[src/rtl/tx_frame_pkg.sv]
// tx_frame_pkg: shared FSM state type and frame-width helper for tx_frame_ctrl.
// Parity support is selected at compile time with TX_PARITY_EN.
package tx_frame_pkg;
    typedef enum logic [1:0] {IDLE, LOAD, SEND} state_e;
`ifdef TX_PARITY_EN
    localparam bit PARITY_EN = 1'b1;
`else
    localparam bit PARITY_EN = 1'b0;
`endif
    function automatic int frame_bits(input int data_bits, input bit parity);
        return data_bits + (parity ? 3 : 2);
    endfunction
endpackage

[src/rtl/tx_fifo.sv]
// tx_fifo: synchronous FIFO with wrap-bit pointers; rdata always shows the head entry.
module tx_fifo #(
    parameter int WIDTH = 8,
    parameter int DEPTH = 4
) (
    input  logic             clk,
    input  logic             rst,
    input  logic             push,
    input  logic             pop,
    input  logic [WIDTH-1:0] wdata,
    output logic [WIDTH-1:0] rdata,
    output logic             full,
    output logic             empty
);
    localparam int AW = $clog2(DEPTH);
    logic [AW:0] wr_q, wr_d, rd_q, rd_d;
    logic [WIDTH-1:0] mem_q [DEPTH];
    logic [WIDTH-1:0] mem_d [DEPTH];
    logic do_push, do_pop;
    assign full  = (wr_q[AW] != rd_q[AW]) && (wr_q[AW-1:0] == rd_q[AW-1:0]);
    assign empty = wr_q == rd_q;
    assign rdata = mem_q[rd_q[AW-1:0]];
    always_comb begin
        do_push = push && !full;
        do_pop  = pop && !empty;
        wr_d    = do_push ? wr_q + {{AW{1'b0}}, 1'b1} : wr_q;
        rd_d    = do_pop ? rd_q + {{AW{1'b0}}, 1'b1} : rd_q;
        mem_d   = mem_q;
        if (do_push) mem_d[wr_q[AW-1:0]] = wdata;
    end
    always_ff @(posedge clk or posedge rst) begin
        if (rst) begin
            wr_q <= '0;
            rd_q <= '0;
        end else begin
            wr_q <= wr_d;
            rd_q <= rd_d;
        end
    end
    always_ff @(posedge clk) mem_q <= mem_d;
endmodule

[src/rtl/tx_frame_ctrl.sv]
// tx_frame_ctrl: queues words and sequences a start/data/(parity)/stop frame into a
// downstream MSB-first shift register. Define TX_PARITY_EN for an even-parity bit.
module tx_frame_ctrl import tx_frame_pkg::*; #(
    parameter int DATA_BITS    = 8,
    parameter int CLKS_PER_BIT = 4,
    parameter int FIFO_DEPTH   = 4,
    localparam int FRAME_BITS  = frame_bits(DATA_BITS, PARITY_EN)
) (
    input  logic                  clk,
    input  logic                  rst,
    input  logic [DATA_BITS-1:0]  tx_data,
    input  logic                  tx_valid,
    output logic                  tx_ready,
    output logic [FRAME_BITS-1:0] parallel_out,
    output logic                  load_enable,
    output logic                  shift_enable,
    output logic                  busy,
    output logic                  frame_done
);
    localparam int CW = $clog2(CLKS_PER_BIT);
    localparam int BW = $clog2(FRAME_BITS);
    localparam logic [CW-1:0] CLK_LAST = CW'(CLKS_PER_BIT - 1);
    localparam logic [BW-1:0] BIT_LAST = BW'(FRAME_BITS - 1);
    state_e state_q, state_d;
    logic [CW-1:0] clk_cnt_q, clk_cnt_d;
    logic [BW-1:0] bit_cnt_q, bit_cnt_d;
    logic [DATA_BITS-1:0] head;
    logic [FRAME_BITS-1:0] frame;
    logic full, empty, pop;
    tx_fifo #(.WIDTH(DATA_BITS), .DEPTH(FIFO_DEPTH)) u_fifo (
        .clk   (clk),
        .rst   (rst),
        .push  (tx_valid),
        .pop   (pop),
        .wdata (tx_data),
        .rdata (head),
        .full  (full),
        .empty (empty)
    );
    assign tx_ready     = !full;
    assign busy         = state_q != IDLE;
    assign parallel_out = empty ? '1 : frame;
    // Start bit at the MSB, data LSB-first behind it, stop bit at bit 0.
    always_comb begin
        frame = '1;
        frame[FRAME_BITS-1] = 1'b0;
        for (int k = 0; k < DATA_BITS; k++) frame[FRAME_BITS-2-k] = head[k];
`ifdef TX_PARITY_EN
        frame[1] = ^head;
`endif
    end
    always_comb begin
        state_d      = state_q;
        clk_cnt_d    = clk_cnt_q;
        bit_cnt_d    = bit_cnt_q;
        load_enable  = 1'b0;
        shift_enable = 1'b0;
        frame_done   = 1'b0;
        pop          = 1'b0;
        case (state_q)
            IDLE: state_d = empty ? IDLE : LOAD;
            LOAD: begin
                load_enable = 1'b1;
                pop         = 1'b1;
                clk_cnt_d   = '0;
                bit_cnt_d   = '0;
                state_d     = SEND;
            end
            SEND: begin
                clk_cnt_d = clk_cnt_q + CW'(1);
                if (clk_cnt_q == CLK_LAST) begin
                    clk_cnt_d = '0;
                    if (bit_cnt_q < BIT_LAST) begin
                        shift_enable = 1'b1;
                        bit_cnt_d    = bit_cnt_q + BW'(1);
                    end else begin
                        // Stop bit stays on the line; the shift register holds it while idle.
                        frame_done = 1'b1;
                        bit_cnt_d  = '0;
                        state_d    = empty ? IDLE : LOAD;
                    end
                end
            end
            default: state_d = IDLE;
        endcase
    end
    always_ff @(posedge clk or posedge rst) begin
        if (rst) begin
            state_q   <= IDLE;
            clk_cnt_q <= '0;
            bit_cnt_q <= '0;
        end else begin
            state_q   <= state_d;
            clk_cnt_q <= clk_cnt_d;
            bit_cnt_q <= bit_cnt_d;
        end
    end
endmodule

[config.mk]
export PLATFORM = ihp-sg13g2
export DESIGN_NAME = tx_frame_ctrl
export DESIGN_NICKNAME = d
export VERILOG_FILES = /design/src/rtl/tx_frame_pkg.sv /design/src/rtl/tx_fifo.sv /design/src/rtl/tx_frame_ctrl.sv
export SDC_FILE = /design/constraint.sdc
export NUM_CORES = 1
export LEC_CHECK = 0
export BUFFER_PORTS_ARGS = -buffer_cell sg13g2_buf_4
export CORE_ASPECT_RATIO = 1.5
export CORE_MARGIN = 24
export CORE_UTILIZATION = 60
export CTS_BUF_LIST = sg13g2_buf_2 sg13g2_buf_4 sg13g2_buf_8
export CTS_CLUSTER_DIAMETER = 40
export DETAILED_ROUTE_END_ITERATION = 10
export PLACE_DENSITY = 0.84
export SYNTH_ARGS = -nofsm -noshare
export SYNTH_HDL_FRONTEND = slang
export SYNTH_HIERARCHICAL = 1
export SYNTH_SLANG_ARGS = --single-unit
[constraint.sdc]
create_clock -name clk -period 1.9 [get_ports clk]
set_input_delay 0.095 -clock clk [delete_from_list [all_inputs] [get_ports clk]]
set_output_delay 0.095 -clock clk [all_outputs]
set_load 0.05 [all_outputs]
==> results.py, run 1 <==
metrics = {
    "timing": {
        "drv_fanout": 0,
        "relSlewSlack": 0.716,
        "fmax_ghz": 0.619,
        "fin_crit_sh": 0.850,
        "worstMarginPinSlew_ps": 711,
        "rsz0062_at_grt": "no",
        "finalClockSkew_ps": 2.20,
        "tns_ps": 0,
        "finalHoldViolCount": 0,
        "post-route-min-period_ps": 1620,
        "maxSlewViolCount": 0,
        "whs_ps": 62.0,
        "setup_viol": 0,
    },
    "floorplan": {
        "placeableCoreArea_um2": 6600,
        "dieArea_um2": 17200,
        "start_util": 0.619,
        "fp-row-count": 26,
        "tapCellCount": 0,
        "ios": 26,
        "die_width_um": 115,
        "die-height_um": 149,
    },
    "cts": {
        "ctsResizeCount": 0,
        "cts_root_buffer": "buf_4",
        "tritoncts": "done",
        "cts.sinks": 46,
        "htreeDepth": 3,
        "postCtsSetupBuffers": 0,
        "clk_pin_slew_ps": 40,
        "cts_buffer_depth": 2,
        "cts_buffers": 9,
        "clock_latency_ps": 230,
        "ctsHoldBuffers": 0,
    },
    "synthesis": {
        "netlist_top_cells_count": "dfrbpq_1 (46), mux2_1 (33), or2_1 (10)",
        "ys.flop_type": "dfrbpq_1",
        "yosysUniqueCellTypes": 29,
        "syn_avg_cell_area_um2": 22.5,
        "yosysMostFrequentCell": "dfrbpq_1",
        "yosys.area.top_type": "dfrbpq_1",
        "ys_seq_area_frac": 0.551,
        "yosys_warnings": 4,
        "synthTopCellsByArea": "dfrbpq_1 (55%), mux2_1 (15%), mux4_1 (7.5%), xnor2_1 (3.2%), or2_1 (2.2%)",
        "netlist_area_um2": 4090,
        "synthCells": 182,
        "synth.top_cell.area_share": 0.551,
        "ys_seq_elements": 46,
    },
    "finish": {
        "n_antenna_cell": 0,
        "fillCellCount": 292,
        "layout.nets": 255,
        "syn_to_final_growth_pct": 15.6,
        "drive_gt1_frac": 0.160,
    },
    "routing": {
        "wirelength_mm": 6.40,
        "first_pass_iters": 4,
        "num_vias": 1431,
        "antenna_left": 0,
        "via_per_inst": 5.86,
        "wl_per_cell_um": 26.2,
        "drc": 0,
        "drt_iter0_drc": 95,
    },
    "critical_path": {
        "r2r_cells": 4,
        "worst-path-stages": 5,
        "crit_path_max_incr_delay_ps": 330,
        "critPathTopFamily": "buffers and inverters",
        "path_common_cell": "buf_1",
        "cp_cell_sequence": "buf_1 > buf_1 > mux4_1 > or2_1 > buf_4",
        "critPathRequiredTime_ps": 1800,
        "critical_path_class": "reg -> out",
        "arrival_ps": 1520,
        "slowest_stage": "buf_1",
        "cp-end-kind": "output port",
        "worstPathMaxFanout": 8,
        "critPathBufInv": 3,
        "crit_path_start_kind": "flip-flop",
    },
    "placement": {
        "hpwlAfterDp_mm": 4.86,
        "numPortBuffers": 24,
        "gp_congestion": 0.485,
    },
    "hold_path": {
        "hold_depth": 3,
        "hp-class": "in -> reg",
    },
    "global_routing": {
        "grt_pass1_wl_mm": 10.2,
        "grt_pass1_vias": 1543,
        "grt.total_usage": 0.0548,
        "grt_max_degree": 9,
        "antenna_found_initial": 0,
        "grt_overflow_total": 0,
    },
    "pwr": {
        "leakage_nw": 149,
        "peakVddDrop_mv": 7.62,
        "power.density_nw_per_um2": 904,
    },
    "run": {
        "maxCapViolCount": 0,
    },
    "outcome": {
        "status": "complete, no violations",
    },
}
-- registers in the layout, indices dropped and copies added (netlist names) --
| register | count |
|---|---|
| u_fifo/rd_q | 3 |
| clk_cnt_q | 2 |
| u_fifo/mem_q | 32 |
| state_q | 2 |
| u_fifo/wr_q | 3 |
| bit_cnt_q | 4 |
-- worst min-delay path, delay by kind of cell --
| kind | cells | cell delay, ps |
|---|---|---|
| AND/OR/NAND/NOR | 1 | 40 |
| buffers and inverters | 1 | 70 |
| XOR/XNOR | 1 | 50 |
-- final timing paths --
kind | from | slack [ps] | to
min in group asynchronous | rst | 240 | u_fifo/wr_q[1]$_DFFE_PP0P_
worst min-delay path | tx_valid | 60 | u_fifo/wr_q[0]$_DFFE_PP0P_
worst min register to register | u_fifo/mem_q[15]$_DFFE_PP_ | 320 | u_fifo/mem_q[15]$_DFFE_PP_
max in group asynchronous | rst | 1630 | state_q[1]$_DFFE_PP0P_
worst max-delay path | u_fifo/rd_q[0]$_DFFE_PP0P_ | 280 | parallel_out[1]
worst max register to register | u_fifo/rd_q[1]$_DFFE_PP0P_ | 410 | u_fifo/mem_q[21]$_DFFE_PP_
-- report_power, final --
part | total (mW) | switching, mW | internal, mW
logic | 1.75 | 0.882 | 0.865
registers | 2.15 | 0.212 | 1.94
clock network | 0.379 | 0.202 | 0.177
total | 4.27 | 1.30 | 2.98
-- kinds of logic after synthesis --
kind of cell | count (synthesis) | share of synthesized area
xor gates and xnor gates | 10 | 0.0355
AOI/OAI and AO/OA | 17 | 0.0439
buffers and inverters | 17 | 0.0382
other | 2 | 0.00355
muxes | 41 | 0.221
and+or+nand+nor | 49 | 0.107
DFF | 46 | 0.551
-- metal layers --
layer,share of wire,global-route usage,up-vias,routed length [um]
Metal4,0.020,0,0,131
Metal5,0,0,-,0
Metal2,0.59,0.154,647,3780
Metal3,0.39,0.0763,17,2490
Metal1,-,-,767,-
-- per-stage QoR --
step                      cell area (um2)  setup slack (ps)  total power, mW  utilization  std cells
after detailed placement             4580               396             3.93        0.694        233
after floorplan                      4310               895             3.44            -        213
after global routing                 4730               119             4.50        0.716        244
after CTS                            4730               263             4.32        0.716        244
after global placement               4580               414             3.89        0.694        233
final                                4730               285             4.27        0.716        244
-- final cells by class --
cell class              instances  area (um2)  share of cell area
tie cells                      33         240              0.0507
clock inverters                 2        10.9             0.00230
repair buffers                 28         377              0.0798
inverters                       9        49.0              0.0104
clock buffers                   9         131              0.0276
multi-input cells             117        1670               0.352
flip-flops and latches         46        2250               0.477
-- cell usage in the layout (no fill, tap or decap), types with 4 or more instances in the layout --
cell type and instances:
xnor2_1 9, buf_4 33, buf_1 4, inv_1 11, nor2_1 4, mux4_1 8, mux2_1 33, o21ai_1 7
tiehi 33, nand2b_1 7, nand2_1 8, nand3_1 9, a21oi_1 5, dfrbpq_1 46, or2_1 10
(Power assumes the default switching activity.)
==> inputs of run 2 (changes only) <==
- RECOVER_POWER: not set -> 50
==> run 2 against run 1 <==
Utilization shrank 0.80 points. Die area is the same. Largest cell class unchanged. Sequential share of layout area grew 0.54 points.
==> results.py, run 2 (synthesized netlist as in run 1, its figures left out) <==
metrics = {
    "run": {
        "maxCapViolCount": 0,
    },
    "pwr": {
        "p_int_mw": 2.95,
        "comb_power_share": 0.404,
        "p_sw_frac": 0.304,
        "power.density_nw_per_um2": 907,
        "leakage_nw": 150,
        "clockPowerShare": 0.089,
        "peakVddDrop_mv": 7.63,
        "p_seq_frac": 0.506,
        "switchingPower_mw": 1.29,
    },
    "finish": {
        "layout.nets": 255,
        "top_regs": "u_fifo/mem_q (32), bit_cnt_q (4)",
        "fin_area_um2": 4670,
        "regMostFlops": "u_fifo/mem_q",
        "layout_common_cells": "dfrbpq_1 (46), mux2_1 (33), tiehi (33), buf_4 (27), inv_1 (11)",
        "n_antenna_cell": 0,
        "syn_to_final_growth_pct": 14.3,
        "mostFrequentLayoutCell": "dfrbpq_1",
        "largest_reg_flops": 32,
        "final_core_util": 0.708,
        "drive_gt1_frac": 0.123,
    },
    "floorplan": {
        "start_util": 0.619,
        "die-height_um": 149,
        "die_width_um": 115,
        "tapCellCount": 0,
        "placeableCoreArea_um2": 6600,
        "fp-row-count": 26,
        "dieArea_um2": 17200,
        "ios": 26,
    },
    "cts": {
        "clk_pin_slew_ps": 40,
        "cts_root_buffer": "buf_4",
        "ctsHoldBuffers": 0,
        "ctsResizeCount": 0,
        "htreeDepth": 3,
        "cts_buffer_depth": 2,
        "cts.sinks": 46,
        "cts_buffers": 9,
        "tritoncts": "done",
        "postCtsSetupBuffers": 0,
        "clock_latency_ps": 230,
    },
    "routing": {
        "num_vias": 1430,
        "top_layer": "Metal4",
        "wl_metal3_mm": 2.52,
        "drc": 0,
        "wl_per_cell_um": 26.3,
        "wirelength_mm": 6.41,
        "antenna_left": 0,
        "metal4_length_um": 62,
        "drt_iter0_drc": 87,
        "via_per_inst": 5.86,
        "first_pass_iters": 4,
        "wl_metal2_mm": 3.83,
    },
    "global_routing": {
        "grt_pass1_vias": 1543,
        "grt_max_degree": 9,
        "antenna_found_initial": 0,
        "grt_overflow_total": 0,
        "grt.total_usage": 0.0548,
        "grt_pass1_wl_mm": 10.2,
    },
    "critical_path": {
        "critical_path_class": "reg -> out",
        "path_common_cell": "buf_1",
        "cp-end-kind": "output port",
        "arrival_ps": 1520,
        "worstPathMaxFanout": 8,
        "crit_path_start_kind": "flip-flop",
        "r2r_cells": 4,
        "crit_path_max_incr_delay_ps": 340,
        "r2r_end": "u_fifo/mem_q[21]$_DFFE_PP_",
        "slowest_stage": "buf_1",
        "critPathRequiredTime_ps": 1800,
        "cp_cell_sequence": "buf_1 > buf_1 > mux4_1 > or2_1 > buf_4",
        "reg2reg_from": "u_fifo/wr_q[0]$_DFFE_PP0P_",
        "r2r_setup_slack_ps": 360,
    },
    "timing": {
        "tns_ps": 0,
        "fmax_ghz": 0.619,
        "rsz0062_at_grt": "no",
        "whs_ps": 61.9,
        "post-route-min-period_ps": 1620,
        "drv_fanout": 0,
        "finalClockSkew_ps": 2.15,
        "maxSlewViolCount": 0,
        "worstMarginPinSlew_ps": 773,
        "relSlewSlack": 0.692,
        "finalHoldViolCount": 0,
        "setup_viol": 0,
        "fin_crit_sh": 0.851,
    },
    "hold_path": {
        "hold-path-endpoint": "u_fifo/wr_q[0]$_DFFE_PP0P_",
        "hp-class": "in -> reg",
        "holdCritStartpoint": "tx_valid",
        "hold_depth": 3,
    },
    "placement": {
        "hpwlAfterDp_mm": 4.86,
        "gp_congestion": 0.485,
        "numPortBuffers": 24,
        "placed_area_um2": 4580,
    },
    "outcome": {
        "status": "complete, no violations",
    },
}
==> run 2: cell count changes in the layout (fill, tap and decap cells not counted) <==
| cell | delta |
|---|---|
| buf_4 | -6 |
| buf_1 | +5 |
| a21oi_1 | +2 |
| a21oi_2 | -2 |
| dlygate4sd2_1 | +1 |
| nand2b_1 | +1 |
| nand2b_2 | -1 |
==> run 2: worst max-delay path by stage <==
stage	from	end	slack, ps	cells past startpoint
final	u_fifo/rd_q[0]$_DFFE_PP0P_	parallel_out[1]	280	5
after global routing	u_fifo/rd_q[1]$_DFFE_PP0P_	parallel_out[2]	130	6
after CTS	u_fifo/rd_q[0]$_DFFE_PP0P_	parallel_out[1]	260	5
after detailed placement	u_fifo/wr_q[0]$_DFFE_PP0P_	u_fifo/mem_q[21]$_DFFE_PP_	400	4
after global placement	u_fifo/rd_q[1]$_DFFE_PP0P_	u_fifo/mem_q[21]$_DFFE_PP_	410	4
after floorplan	u_fifo/rd_q[0]$_DFFE_PP0P_	parallel_out[2]	890	4
==> run 2: stage by stage <==
| stage | total power, mW | setup WS (ps) | instances |
|---|---|---|---|
| 3_3_place_gp | 3.89 | 414 | 233 |
| 2_1_floorplan | 3.44 | 895 | 213 |
| 6_report | 4.24 | 284 | 244 |
| 4_1_cts | 4.32 | 263 | 244 |
| 5_1_grt | 4.46 | 131 | 244 |
| 3_5_place_dp | 3.93 | 396 | 233 |
==> run 2: worst max-delay path: cells and delay by family, from the launching register on <==
kind / cells / cell delay [ps]
buf+inv: 3 / 690
flops: 1 / 200
mux: 1 / 300
simple gates: 1 / 110
==> run 2: layout make-up <==
type	count	area, um2
clock buffers	9	131
clock inverters	2	10.9
fillers	300	1930
inverters	9	49.0
multi-input cells	117	1650
flip-flops and latches	46	2250
tie cells	33	240
repair buffers	28	341
==> run 2: power groups by stage <==
stage,Clock [mW],Combinational (mW),Sequential (mW)
global placement,0,1.73,2.16
global route,0.422,1.85,2.19
detailed placement,0,1.76,2.17
finish,0.379,1.71,2.15
floorplan,0,1.36,2.08
CTS,0.391,1.77,2.15
==> run 2: per-layer routing <==
metal / vias up / track usage
Metal3: 13 / 0.0763
Metal2: 649 / 0.154
Metal1: 768 / -
Metal5: - / 0
Metal4: 0 / 0
==> inputs of run 3 (changes only) <==
- CORE_ASPECT_RATIO: 1.5 -> 1.75
- CORE_MARGIN: 24 -> 30
==> run 3 against run 2 <==
Combinational power about the same. Utilization is 0.66 points higher. Via count is 2.6% higher. Die area rose by 20%. Sequential cell count unchanged. Critical path type unchanged.
==> results.py, run 3 (synthesized netlist as in run 1, its figures left out) <==
metrics = {
    "cts": {
        "cts_root_buffer": "buf_4",
        "clk_pin_slew_ps": 40,
        "tritoncts": "done",
        "ctsHoldBuffers": 0,
        "ctsResizeCount": 0,
        "clock_latency_ps": 230,
        "cts_buffers": 9,
        "htreeDepth": 3,
        "cts.sinks": 46,
        "cts_buffer_depth": 2,
        "postCtsSetupBuffers": 0,
    },
    "pwr": {
        "power.density_nw_per_um2": 909,
        "peakVddDrop_mv": 9.34,
        "leakage_nw": 143,
        "totalPowerFinal_mw": 4.26,
    },
    "routing": {
        "drt_iter0_drc": 84,
        "first_pass_iters": 4,
        "wirelength_mm": 6.62,
        "antenna_left": 0,
        "drc": 0,
        "wl_per_cell_um": 27.1,
        "via_per_inst": 6.01,
        "num_vias": 1467,
    },
    "timing": {
        "worst_slack_ps": 277,
        "tns_ps": 0,
        "fin_crit_sh": 0.854,
        "worstMarginPinSlew_ps": 636,
        "relSlewSlack": 0.747,
        "whs_ps": 64.2,
        "setup_viol": 0,
        "post-route-min-period_ps": 1620,
        "maxSlewViolCount": 0,
        "finalHoldViolCount": 0,
        "finalClockSkew_ps": 3.89,
        "drv_fanout": 0,
        "rsz0062_at_grt": "no",
        "fmax_ghz": 0.616,
    },
    "critical_path": {
        "critical_path_class": "reg -> out",
        "critPathTopFamily": "buffers and inverters",
        "startpoint": "u_fifo/rd_q[0]$_DFFE_PP0P_",
        "crit_path_start_kind": "flip-flop",
        "worstPathMaxFanout": 8,
        "cp-end-kind": "output port",
        "crit_path_max_incr_delay_ps": 350,
        "reg2reg_from": "u_fifo/rd_q[0]$_DFFE_PP0P_",
        "arrival_ps": 1530,
        "slowest_stage": "buf_1",
        "path_common_cell": "buf_1",
        "cp_cell_sequence": "buf_1 > buf_1 > mux4_1 > or2_1 > buf_4",
        "critPathBufInv": 3,
        "critPathRequiredTime_ps": 1800,
    },
    "placement": {
        "numPortBuffers": 24,
        "gp_congestion": 0.502,
        "pre_cts_slack_ps": 456,
        "hpwlAfterDp_mm": 5.10,
        "placed_area_um2": 4580,
    },
    "floorplan": {
        "ios": 26,
        "die_width_um": 122,
        "start_util": 0.624,
        "placeableCoreArea_um2": 6550,
        "die-height_um": 169,
        "fp-row-count": 28,
        "tapCellCount": 0,
        "dieArea_um2": 20700,
    },
    "hold_path": {
        "holdCritStartpoint": "tx_valid",
        "hp-class": "in -> reg",
    },
    "finish": {
        "layout.nets": 255,
        "fin_area_um2": 4680,
        "largest_reg_flops": 32,
        "n_antenna_cell": 0,
        "top_regs": "u_fifo/mem_q (32), bit_cnt_q (4)",
        "mostFrequentLayoutCell": "dfrbpq_1",
        "layout_common_cells": "dfrbpq_1 (46), mux2_1 (33), tiehi (33), buf_4 (28), inv_1 (11)",
        "syn_to_final_growth_pct": 14.5,
        "drive_gt1_frac": 0.127,
        "regMostFlops": "u_fifo/mem_q",
    },
    "global_routing": {
        "antenna_found_initial": 0,
        "grt.total_usage": 0.0467,
        "grt_pass1_vias": 1566,
        "grt_pass1_wl_mm": 10.5,
        "grt_overflow_total": 0,
        "grt_max_degree": 9,
    },
    "outcome": {
        "status": "complete, no violations",
    },
    "run": {
        "maxCapViolCount": 0,
    },
}
==> run 3: changes by cell type in the layout (fill, tap and decap cells not counted) <==
cell,delta
buf_1,-1
buf_4,+1
==> run 3: layout make-up <==
| type | count | area (um2) |
|---|---|---|
| flip-flops and latches | 46 | 2250 |
| fillers | 312 | 1870 |
| multi-input cells | 117 | 1650 |
| repair buffers | 28 | 348 |
| tie cells | 33 | 240 |
| clock buffers | 9 | 131 |
| inverters | 9 | 49.0 |
| clock inverters | 2 | 10.9 |
==> run 3: worst paths after layout <==
check / end / slack [ps] / cells past startpoint
setup / recovery: parallel_out[1] / 280 / 5
max in group asynchronous: bit_cnt_q[1]$_DFFE_PP0P_ / 1470 / 2
hold / removal: u_fifo/wr_q[0]$_DFFE_PP0P_ / 60 / 3
min in group asynchronous: u_fifo/wr_q[2]$_DFFE_PP0P_ / 370 / 2
hold reg to reg: u_fifo/mem_q[22]$_DFFE_PP_ / 320 / 1
setup reg to reg: u_fifo/mem_q[4]$_DFFE_PP_ / 430 / 5
==> run 3: stage by stage <==
stage / cells / utilization
6_report: 244 / 0.714
3_3_place_gp: 233 / 0.700
3_5_place_dp: 233 / 0.700
4_1_cts: 244 / 0.721
2_1_floorplan: 213 / -
5_1_grt: 244 / 0.714
==> run 3: layer usage <==
layer | GRT usage | wire, um
Metal5 | 0 | 0
Metal4 | 0.00247 | 160
Metal3 | 0.0632 | 2550
Metal2 | 0.130 | 3910
==> run 3: report_power, final <==
part	switching (mW)	internal [mW]	total, mW
Clock	0.204	0.177	0.381
Combinational	0.882	0.848	1.73
Sequential	0.208	1.94	2.14
Total	1.29	2.96	4.26
==> run 3: worst min-delay path, cell delays in order <==
cell	delay (ps)
buf_4	70
nand2_1	40
xnor2_1	50
